`src/rtl/matrix_pkg.sv`:
```
`default_nettype none
// ============================================================================
// Module   : matrix_pkg
// Purpose  : Shared constants and types for the matrix stream loader:
//            element width, largest dimension, row strides of the input and
//            kernel buses, dimension-header field positions and the loader
//            state encoding.
// Revision : 1.0 - initial release
// ============================================================================
package matrix_pkg;

    localparam int PKG_ELEM_W    = 8;
    localparam int PKG_MAX_DIM   = 5;
    localparam int IN_STRIDE     = 5;   // row stride of the input-matrix bus
    localparam int KERNEL_STRIDE = 3;   // row stride of the kernel bus

    // Header byte layout: m in [6:4], n in [2:0]; bits 7 and 3 are don't-care.
    localparam int DIM_W     = 3;
    localparam int HDR_M_LSB = 4;
    localparam int HDR_N_LSB = 0;

    typedef enum logic [2:0] {
        ST_IDLE   = 3'd0,
        ST_HEADER = 3'd1,
        ST_LOAD   = 3'd2,
        ST_DONE   = 3'd3,
        ST_ERROR  = 3'd4
    } loader_state_t;

endpackage
`default_nettype wire

```
`src/rtl/matrix_index_counter.sv`:
```
`default_nettype none
// ============================================================================
// Module   : matrix_index_counter
// Purpose  : Row/column position tracker for a row-major m x n load. The
//            column wraps to 0 (and the row advances) after column n-1.
//            last flags that the current position is the final element.
// Ports    : clk, reset  - clock, synchronous active-high reset
//            clear       - return to (0,0)
//            advance     - step to the next element
//            m, n        - loaded dimensions
//            row, col    - current position
//            last        - current position is (m-1, n-1)
// Revision : 1.0 - initial release
// ============================================================================
module matrix_index_counter
    import matrix_pkg::*;
#(
    parameter int DIM_BITS = DIM_W
) (
    input  logic                clk,
    input  logic                reset,
    input  logic                clear,
    input  logic                advance,
    input  logic [DIM_BITS-1:0] m,
    input  logic [DIM_BITS-1:0] n,
    output logic [DIM_BITS-1:0] row,
    output logic [DIM_BITS-1:0] col,
    output logic                last
);

    logic [DIM_BITS-1:0] r_row;
    logic [DIM_BITS-1:0] r_col;
    logic                w_col_wrap;

    assign w_col_wrap = (r_col == n - DIM_BITS'(1));

    always_ff @(posedge clk) begin
        if (reset || clear) begin
            r_row <= '0;
            r_col <= '0;
        end else if (advance) begin
            if (w_col_wrap) begin
                r_col <= '0;
                r_row <= r_row + DIM_BITS'(1);
            end else begin
                r_col <= r_col + DIM_BITS'(1);
            end
        end
    end

    assign row  = r_row;
    assign col  = r_col;
    assign last = (r_row == m - DIM_BITS'(1)) && w_col_wrap;

endmodule
`default_nettype wire

```
`src/rtl/matrix_stream_loader.sv`:
```
`default_nettype none
// ============================================================================
// Module   : matrix_stream_loader
// Purpose  : Accepts a valid/ready byte stream made of one dimension header
//            (m in [6:4], n in [2:0]) followed by m*n row-major elements, and
//            packs them into a flat ROW_STRIDE x ROW_STRIDE matrix bus with
//            element (r,c) at bits [(r*ROW_STRIDE+c)*ELEM_W +: ELEM_W].
// Ports    : clk, reset   - clock, synchronous active-high reset
//            start        - begin a new load (clears matrix/count/error)
//            s_data/s_valid/s_ready - input stream handshake
//            mat_m, mat_n - loaded dimensions
//            matrix_out   - packed matrix, zero outside m x n
//            busy         - in HEADER or LOAD
//            done         - one-cycle pulse after the last element
//            error        - bad header (or idle timeout), held until start
//            elem_count   - elements accepted in the current load
// Options  : LOADER_TIMEOUT_EN - when defined, TIMEOUT_CYCLES idle cycles in
//            HEADER/LOAD without a transfer force the ERROR state.
// Revision : 1.0 - initial release
// ============================================================================
module matrix_stream_loader
    import matrix_pkg::*;
#(
    parameter int MAX_DIM        = PKG_MAX_DIM,
    parameter int ROW_STRIDE     = IN_STRIDE,
    parameter int ELEM_W         = PKG_ELEM_W,
    parameter int TIMEOUT_CYCLES = 1000
) (
    input  logic                                   clk,
    input  logic                                   reset,
    input  logic                                   start,
    input  logic [ELEM_W-1:0]                      s_data,
    input  logic                                   s_valid,
    output logic                                   s_ready,
    output logic [2:0]                             mat_m,
    output logic [2:0]                             mat_n,
    output logic [ROW_STRIDE*ROW_STRIDE*ELEM_W-1:0] matrix_out,
    output logic                                   busy,
    output logic                                   done,
    output logic                                   error,
    output logic [4:0]                             elem_count
);

    localparam int c_num_elem = ROW_STRIDE * ROW_STRIDE;
    localparam int c_idx_w    = $clog2(c_num_elem);
    localparam logic [DIM_W-1:0] c_max_dim = DIM_W'(MAX_DIM);

    loader_state_t r_state;
    loader_state_t w_state_next;

    logic [ROW_STRIDE*ROW_STRIDE*ELEM_W-1:0] r_matrix;
    logic [DIM_W-1:0]   r_mat_m;
    logic [DIM_W-1:0]   r_mat_n;
    logic [4:0]         r_elem_count;

    logic [DIM_W-1:0]   w_hdr_m;
    logic [DIM_W-1:0]   w_hdr_n;
    logic               w_hdr_ok;
    logic               w_busy;
    logic               w_xfer;
    logic               w_hdr_acc;
    logic               w_elem_acc;
    logic [DIM_W-1:0]   w_row;
    logic [DIM_W-1:0]   w_col;
    logic               w_last;
    logic [c_idx_w-1:0] w_idx;
    logic               w_timeout;

    // ------------------------------------------------------------------
    // Handshake decode. start wins over a transfer in the same cycle, so
    // a byte presented alongside start is dropped.
    // ------------------------------------------------------------------
    assign w_busy     = (r_state == ST_HEADER) || (r_state == ST_LOAD);
    assign w_xfer     = s_valid && w_busy && !start;
    assign w_hdr_m    = s_data[HDR_M_LSB +: DIM_W];
    assign w_hdr_n    = s_data[HDR_N_LSB +: DIM_W];
    assign w_hdr_ok   = (w_hdr_m != '0) && (w_hdr_m <= c_max_dim) &&
                        (w_hdr_n != '0) && (w_hdr_n <= c_max_dim);
    assign w_hdr_acc  = w_xfer && (r_state == ST_HEADER) && w_hdr_ok;
    assign w_elem_acc = w_xfer && (r_state == ST_LOAD);

    matrix_index_counter #(
        .DIM_BITS (DIM_W)
    ) u_index (
        .clk     (clk),
        .reset   (reset),
        .clear   (start || w_hdr_acc),
        .advance (w_elem_acc),
        .m       (r_mat_m),
        .n       (r_mat_n),
        .row     (w_row),
        .col     (w_col),
        .last    (w_last)
    );

    assign w_idx = c_idx_w'(w_row) * c_idx_w'(ROW_STRIDE) + c_idx_w'(w_col);

`ifdef LOADER_TIMEOUT_EN
    // Idle-gap counter: number of consecutive HEADER/LOAD cycles without a
    // transfer. The cycle that would make it reach TIMEOUT_CYCLES exits.
    localparam int c_gap_w = $clog2(TIMEOUT_CYCLES + 1);
    logic [c_gap_w-1:0] r_gap;

    always_ff @(posedge clk) begin
        if (reset || start || w_xfer || !w_busy) begin
            r_gap <= '0;
        end else begin
            r_gap <= r_gap + c_gap_w'(1);
        end
    end

    assign w_timeout = w_busy && !w_xfer && !start &&
                       (r_gap == c_gap_w'(TIMEOUT_CYCLES - 1));
`else
    assign w_timeout = 1'b0;
`endif

    // ------------------------------------------------------------------
    // Control FSM
    // ------------------------------------------------------------------
    always_ff @(posedge clk) begin
        if (reset) begin
            r_state <= ST_IDLE;
        end else begin
            r_state <= w_state_next;
        end
    end

    always_comb begin
        w_state_next = r_state;
        if (start) begin
            w_state_next = ST_HEADER;
        end else begin
            case (r_state)
                ST_IDLE:   w_state_next = ST_IDLE;
                ST_HEADER: begin
                    if (w_timeout) begin
                        w_state_next = ST_ERROR;
                    end else if (w_xfer) begin
                        w_state_next = w_hdr_ok ? ST_LOAD : ST_ERROR;
                    end
                end
                ST_LOAD: begin
                    if (w_timeout) begin
                        w_state_next = ST_ERROR;
                    end else if (w_elem_acc && w_last) begin
                        w_state_next = ST_DONE;
                    end
                end
                ST_DONE:   w_state_next = ST_IDLE;
                ST_ERROR:  w_state_next = ST_ERROR;
                default:   w_state_next = ST_IDLE;
            endcase
        end
    end

    // ------------------------------------------------------------------
    // Datapath: dimensions, packed matrix and element count
    // ------------------------------------------------------------------
    always_ff @(posedge clk) begin
        if (reset || start) begin
            r_matrix     <= '0;
            r_mat_m      <= '0;
            r_mat_n      <= '0;
            r_elem_count <= '0;
        end else begin
            if (w_hdr_acc) begin
                r_mat_m <= w_hdr_m;
                r_mat_n <= w_hdr_n;
            end
            if (w_elem_acc) begin
                for (int e = 0; e < c_num_elem; e++) begin
                    if (w_idx == c_idx_w'(e)) begin
                        r_matrix[e*ELEM_W +: ELEM_W] <= s_data;
                    end
                end
                r_elem_count <= r_elem_count + 5'd1;
            end
        end
    end

    assign s_ready    = w_busy;
    assign busy       = w_busy;
    assign done       = (r_state == ST_DONE);
    assign error      = (r_state == ST_ERROR);
    assign mat_m      = r_mat_m;
    assign mat_n      = r_mat_n;
    assign matrix_out = r_matrix;
    assign elem_count = r_elem_count;

endmodule
`default_nettype wire
```
`config.mk`:
```
export PLATFORM = asap7
export DESIGN_NAME = matrix_stream_loader
export DESIGN_NICKNAME = d
export VERILOG_FILES = /design/src/rtl/matrix_pkg.sv /design/src/rtl/matrix_index_counter.sv /design/src/rtl/matrix_stream_loader.sv
export SDC_FILE = /design/constraint.sdc
export NUM_CORES = 1
export LEC_CHECK = 0
export BUFFER_PORTS_ARGS = -buffer_cell BUFx2_ASAP7_75t_R
export CAP_MARGIN = 40
export CORE_MARGIN = 0.5
export CORE_UTILIZATION = 50
export CORNER = TC
export DETAILED_ROUTE_END_ITERATION = 8
export PLACE_DENSITY = 0.75
export SETUP_SLACK_MARGIN = 20.0
export SYNTH_ARGS = -nofsm -noshare
export SYNTH_HDL_FRONTEND = slang
export SYNTH_SLANG_ARGS = --single-unit
```
`constraint.sdc`:
```
# times in ps, capacitances in fF
create_clock -name clk -period 650 [get_ports clk]
set_input_delay 97.5 -clock clk [delete_from_list [all_inputs] [get_ports clk]]
set_output_delay 97.5 -clock clk [all_outputs]
set_load 1 [all_outputs]
```
==> results of run 1 <==
## how the worst max path moves through the flow
stage / start / to
final: u_index.row[0] / matrix_out[77]
after global routing: u_index.row[0] / matrix_out[77]
after CTS: u_index.row[0] / matrix_out[77]
after detailed placement: u_index.row[0] / matrix_out[77]
after global placement: u_index.row[0] / matrix_out[73]
after floorplan: u_index.row[0] / matrix_out[5]
## cell families after synthesis
logic type               count (synthesis)
buffers and inverters                  330
AND/OR/NAND/NOR                        263
flip-flops                             220
adder cells (fa/ha/maj)                  2
AO/OA/AOI/OAI                          265
XOR/XNOR                                19
## worst reg2reg max path: stages, from the launching register on
cell and delay, ps:
DFFHQNx1_ASAP7_75t_R 89, INVx1_ASAP7_75t_R 35, FAx1_ASAP7_75t_R 122, OA33x2_ASAP7_75t_R 57, XOR2x2_ASAP7_75t_R 55, OR5x1_ASAP7_75t_R 105
NAND2x1_ASAP7_75t_R 32, OA211x2_ASAP7_75t_R 31
## power by group through the flow
stage / Sequential, mW / Combinational (mW) / Clock (mW)
3_5_place_dp: 0.416 / 0.0187 / 0
4_1_cts: 0.403 / 0.0187 / 0.280
6_report: 0.403 / 0.0187 / 0.278
3_3_place_gp: 0.416 / 0.0187 / 0
2_1_floorplan: 0.416 / 0.0155 / 0
5_1_grt: 0.403 / 0.0197 / 0.293
## per-layer routing
metal / track usage / vias to the layer above
M1: - / 3862
M7: 0 / -
M6: 0 / 0
M2: 0.273 / 5336
M5: 0.0264 / 0
M4: 0.0310 / 163
M3: 0.209 / 693
## state kept, by name, indices dropped and copies added, names as in the netlist
| name | count |
|---|---|
| r_state | 3 |
| matrix_out | 200 |
| mat_m | 3 |
| u_index.row | 3 |
| u_index.col | 3 |
| elem_count | 5 |
| mat_n | 3 |
## through the flow
| stage | setup slack, ps | cells | utilization |
|---|---|---|---|
| after floorplan | 215 | 1099 | - |
| after global placement | 132 | 1348 | 0.551 |
| after detailed placement | 116 | 1348 | 0.551 |
| after CTS | 115 | 1383 | 0.570 |
| after global routing | 88.0 | 1383 | 0.570 |
| final | 106 | 1383 | 0.570 |
## area by class of cell
cell class / count / area (µm²)
Fill cell: 1440 / 118
Sequential cell: 220 / 64.2
Multi-Input combinational cell: 549 / 56.9
Timing Repair Buffer: 229 / 16.8
Inverter: 228 / 9.97
Clock buffer: 35 / 5.18
Tap cell: 122 / 3.56
## synthesized netlist by cell type
master,count,area [µm²]
AND2x2_ASAP7_75t_R,6,0.525
AND3x1_ASAP7_75t_R,17,1.49
AND4x1_ASAP7_75t_R,4,0.408
AND5x1_ASAP7_75t_R,1,0.117
AO21x1_ASAP7_75t_R,42,3.67
AOI21x1_ASAP7_75t_R,1,0.117
AOI22x1_ASAP7_75t_R,1,0.146
BUFx12f_ASAP7_75t_R,3,0.787
BUFx2_ASAP7_75t_R,60,4.37
BUFx3_ASAP7_75t_R,31,2.71
BUFx4f_ASAP7_75t_R,2,0.233
BUFx6f_ASAP7_75t_R,6,0.875
DFFHQNx1_ASAP7_75t_R,220,64.2
FAx1_ASAP7_75t_R,2,0.408
INVx1_ASAP7_75t_R,228,9.97
NAND2x1_ASAP7_75t_R,178,15.6
NOR2x1_ASAP7_75t_R,9,0.787
NOR3x1_ASAP7_75t_R,1,0.160
OA211x2_ASAP7_75t_R,211,24.6
OA21x2_ASAP7_75t_R,3,0.306
OA22x2_ASAP7_75t_R,1,0.146
OA33x2_ASAP7_75t_R,2,0.292
OAI21x1_ASAP7_75t_R,4,0.467
OR2x2_ASAP7_75t_R,9,0.787
OR3x1_ASAP7_75t_R,11,0.962
OR4x1_ASAP7_75t_R,20,2.04
OR5x1_ASAP7_75t_R,7,0.816
XNOR2x1_ASAP7_75t_R,1,0.175
XNOR2x2_ASAP7_75t_R,12,1.92
XOR2x2_ASAP7_75t_R,6,0.962
## cells in the final DEF, fill, tap and decap left out, drive strengths merged, types with 2 or more instances in the layout
cell / instances
AND2: 6
AND3: 17
AND4: 4
AO21: 42
BUF: 264
DFFHQN: 220
FA: 2
INV: 228
NAND2: 178
NOR2: 9
OA21: 3
OA211: 211
OA33: 2
OAI21: 4
OR2: 9
OR3: 11
OR4: 20
OR5: 7
XNOR2: 13
XOR2: 6
==> results.toml, run 1 <==
[yosys]
synthesized_area_per_cell_um2 = 0.127
post_synth_inst_count = 1099
synth_compound_gate_area_share = 0.213
post_synth_xor_area_fraction = 0.0219
yosysWarningCount = 1
fraction_of_the_mapped_netlist_area_in_adder_cells = 0.00292
combinational_family_with_the_most_area_after_synthesis = "compound AO/OA/AOI/OAI gates"
synth_sequential_area_ratio = 0.458
synthSimpleGateAreaFrac = 0.169
mappedNetlistNets = 1113
ys_types = 30
postSynthRegisterBits = 220
syn-cell-area_um2 = 140

[worst_setup_path]
highest_net_fanout_along_the_worst_path = 19
worst_path_required_time_ps = 729
worst-r2r-cell-count = 7
max_stage_delay_ps = 122
critical_path_cell_count = 7
cp-end-kind = "register"
critical_path.n_buffers_inverters = 1
reg2reg_slack_ps = 106
cpMaxStageDelayCell = "FAx1_ASAP7_75t_R"
cp_cell_sequence = "INVx1 > FAx1 > OA33x2 > XOR2x2 > OR5x1 > NAND2x1 > OA211x2"
worstSetupPathType = "register to register"
critical_path.reg2reg.startpoint = "u_index.row[0]"
path_delay_family = "simple AND/OR/NAND/NOR gates"
regToRegEndpoint = "matrix_out[77]"
crit_path_start_kind = "register"
critPathArrivalTime_ps = 623

[status]
status = "finished, final reports clean"

[timing]
max_clock_freq_ghz = 1.84
drv_slew = 0
maxSlewHeadroom = 0.265
whs_ps = 13.6
setup-tns-final_ps = 0
unrepaired_setup_endpoints_after_global_routing = "no"
post-route-period-util = 0.836
total_of_endpoints_with_negative_setup_slack_in_the_final_report = 0
tightestPinTransition_ps = 235
final_period_minus_worst_setup_slack_ps = 544
report.final.hold_viol_count = 0
clock_skew_ps = 8.31

[pwr]
maximum_vdd_drop_v = 0.00289
sequentialPowerShare = 0.576
comb_power_share = 0.027
p_clk_frac = 0.397
leakage_nw = 163
sw_share = 0.209
pwrdens_nw_per_um2 = 4470
power_report.internal_total_mw = 0.554
power.switching_mw = 0.146
totalPowerFinal_mw = 0.700

[finish]
final_layout_size_suffix_gt1_frac = 0.408
antenna_cells_inserted = 0
nNetsFinal = 1268
final_area_um2 = 157
syn_to_final_growth_pct = 11.8

[detailed_routing]
wl_m4_um = 322
route.antenna.remaining_nets = 0
route.layer.m2.wl_um = 1190
wire_per_inst_um = 2.14
vias_per_cell = 7.27
detailedRoute.firstIterationViolations = 255
routed-via-count = 10100
first_pass_iters = 4
top_layer_used = "M5"
remaining_drc_errors = 0
drt_total_wl_um = 2960
wl_m3_um = 1350

[cts]
source_to_sink_clock_delay_at_the_later_pin_of_the_worst_skew_pair_ps = 97
clk_root_buffer_cell = "BUFx4_ASAP7_75t_R"
tritoncts_clock_tree = "done"
cts-root-to-sink-buffers = 3
cts.hold.buffers_added = 0
cts_clock_pin_slew_for_the_worst_setup_and_hold_paths_ps = 15
cts.repair.resized = 0
post-cts-setup-buffers = 0
clk_sink_count = 220
cts_buffers = 26
h-tree-depth = 1

[global_routing]
grt_pass1_vias = 9060
globalRoute.totalOverflow = 0
track_usage = 0.110
wire_length_of_the_first_global_routing_pass_um = 4590
grt_start_max_net_pins = 174

[place]
dp_hpwl_um = 1900
detailed_place.area_um2 = 151
place_congestion = 0.561
place.port_buffers = 226

[die]
floorplan.die.height_um = 17.7
placementRows = 61
placeable_area_um2 = 275
dieArea_um2 = 314
ios = 227
initial_utilization = 0.509
die-width_um = 17.7

[run]
drv_cap = 0

[worst_hold_path]
min_to = "r_state[0]"
hold_path_depth = 2
hold_start = "reset"
path_class_of_the_lowest_slack_min_delay_path = "input pin to register"
Note: power is estimated with default switching activity, not from simulation.
==> run 2, diff against run 1 <==
- PLACE_DENSITY: 0.75 -> 0.78
- clock period: 650 -> 480 ps (I/O delays scaled with it)
==> run 2 against run 1 <==
Net effect: via count grew 1.0%; first-iteration DRC count fell by 7.1%; combinational power is 48% higher.
==> results.toml, run 2 (synthesized netlist as in run 1, its figures left out) <==
[worst_setup_path]
max_stage_delay_ps = 92
timing.critical_path.to = "matrix_out[77]"
worst_path_required_time_ps = 561
crit_path_start_kind = "register"
cp_cell_sequence = "INVx1 > FAx1 > BUFx3 > OA33x2 > XOR2x2 > OR5x2 > NAND2x1 > OA211x2"
critical_path.n_buffers_inverters = 2
critical_path.reg2reg.startpoint = "u_index.row[2]"
reg2reg_slack_ps = 36
highest_net_fanout_along_the_worst_path = 19
cpMaxStageDelayCell = "OR5x2_ASAP7_75t_R"
worstSetupPathType = "register to register"
regToRegEndpoint = "matrix_out[77]"
worstSetupStartpoint = "u_index.row[2]"
critical_path_cell_count = 8
critPathArrivalTime_ps = 525
cp-end-kind = "register"
path_delay_family = "simple AND/OR/NAND/NOR gates"
worst-r2r-cell-count = 8

[detailed_routing]
remaining_drc_errors = 0
drt_total_wl_um = 3000
wire_per_inst_um = 2.13
wl_m3_um = 1370
first_pass_iters = 4
vias_per_cell = 7.21
detailedRoute.firstIterationViolations = 237
wl_m4_um = 360
route.layer.m2.wl_um = 1180
routed-via-count = 10200
route.antenna.remaining_nets = 0

[cts]
cts-root-to-sink-buffers = 3
cts_clock_pin_slew_for_the_worst_setup_and_hold_paths_ps = 15
clk_sink_count = 220
source_to_sink_clock_delay_at_the_later_pin_of_the_worst_skew_pair_ps = 97
h-tree-depth = 1
tritoncts_clock_tree = "done"
clk_root_buffer_cell = "BUFx4_ASAP7_75t_R"
cts_buffers = 26

[timing]
clock_skew_ps = 7.37
drv_slew = 0
tightestPinTransition_ps = 179
max_clock_freq_ghz = 2.25
report.final.hold_viol_count = 0
post-route-period-util = 0.926
setup-tns-final_ps = 0
unrepaired_setup_endpoints_after_global_routing = "no"
maxSlewHeadroom = 0.440
total_of_endpoints_with_negative_setup_slack_in_the_final_report = 0
final_period_minus_worst_setup_slack_ps = 444

[global_routing]
grt_pass1_vias = 9181
wire_length_of_the_first_global_routing_pass_um = 4680
globalRoute.totalOverflow = 0
track_usage = 0.111
grt_start_max_net_pins = 116

[finish]
most_common_cell_after_layout_fill_and_taps_aside = "BUFx2_ASAP7_75t_R"
layout_common_cells = "BUFx2_ASAP7_75t_R (232), INVx1_ASAP7_75t_R (228), DFFHQNx1_ASAP7_75t_R (220)"
syn_to_final_growth_pct = 14.1
antenna_cells_inserted = 0
final_area_um2 = 160
largest_register_ffs = 200
final.fill_count = 1426
nNetsFinal = 1286
final_layout_size_suffix_gt1_frac = 0.429

[pwr]
maximum_vdd_drop_v = 0.00342
leakage_nw = 169
pwrdens_nw_per_um2 = 6270

[run]
drv_cap = 0

[place]
place.port_buffers = 226
place_congestion = 0.550
detailed_place.area_um2 = 153
dp_hpwl_um = 1970

[die]
ios = 227
floorplan.die.height_um = 17.7
initial_utilization = 0.509
placementRows = 61
dieArea_um2 = 314
die-width_um = 17.7
placeable_area_um2 = 275

[worst_hold_path]
path_class_of_the_lowest_slack_min_delay_path = "input pin to register"
hold_path_depth = 4

[status]
status = "finished, final reports clean"
-- run 2: cell type report --
type	count	area, µm²	area share
flip-flops and latches	220	64.2	0.402
multi-input cells	549	57.1	0.357
repair buffers	247	18.6	0.117
inverters	228	9.97	0.0624
clock buffers	42	6.25	0.0392
well taps	122	3.56	0.0223
clock inverters	1	0.0729	0.000456
-- run 2: power breakdown --
group | total, mW | internal, mW | leakage (nW) | switching [mW]
clock | 0.429 | 0.239 | 8.28 | 0.189
sequential | 0.545 | 0.545 | 48.1 | 0.000571
combinational | 0.0277 | 0.00699 | 112 | 0.0206
total | 1.00 | 0.791 | 169 | 0.211
-- run 2: how the worst min path moves through the flow --
stage | startpoint | endpoint
after CTS | reset | r_state[0]
after global routing | reset | r_state[0]
after detailed placement | elem_count[2] | elem_count[2]
after global placement | elem_count[3] | elem_count[3]
after floorplan | r_state[1] | r_state[2]
final | reset | r_state[0]
-- run 2: through the flow --
stage	total power, mW	hold slack (ps)	std cells	setup WS (ps)	utilization
2_1_floorplan	0.584	65.7	1099	45.2	-
3_5_place_dp	0.591	70.3	1361	16.2	0.556
3_3_place_gp	0.590	68.5	1360	28.8	0.555
6_report	1.00	21.2	1409	35.5	0.581
5_1_grt	1.02	14.9	1409	22.6	0.581
4_1_cts	1.00	2.68	1405	20.3	0.579
-- run 2: worst register-to-register path, stage delays in order, from the launching register on --
cell,delay [ps]
DFFHQNx1_ASAP7_75t_R,65
INVx1_ASAP7_75t_R,26
FAx1_ASAP7_75t_R,62
BUFx3_ASAP7_75t_R,27
OA33x2_ASAP7_75t_R,44
XOR2x2_ASAP7_75t_R,55
OR5x2_ASAP7_75t_R,98
NAND2x1_ASAP7_75t_R,23
OA211x2_ASAP7_75t_R,29
-- run 2: what timing repair did --
item                                    in CTS  in global routing
hold buffers                                 1                  1
endpoints found under the setup margin       8                128
pin swaps                                    0                  2
endpoints found under the hold margin        1                  1
setup buffers                                0                  3
gates resized for setup                      1                 11
-- run 2: routing by layer --
metal  up-vias  part of all wire  GRT usage
M7           -                 0          0
M6           0                 0          0
M5           0             0.032     0.0267
M4         140              0.12     0.0325
M3         763              0.46      0.209
M2        5351              0.39      0.278
M1        3905                 -          -
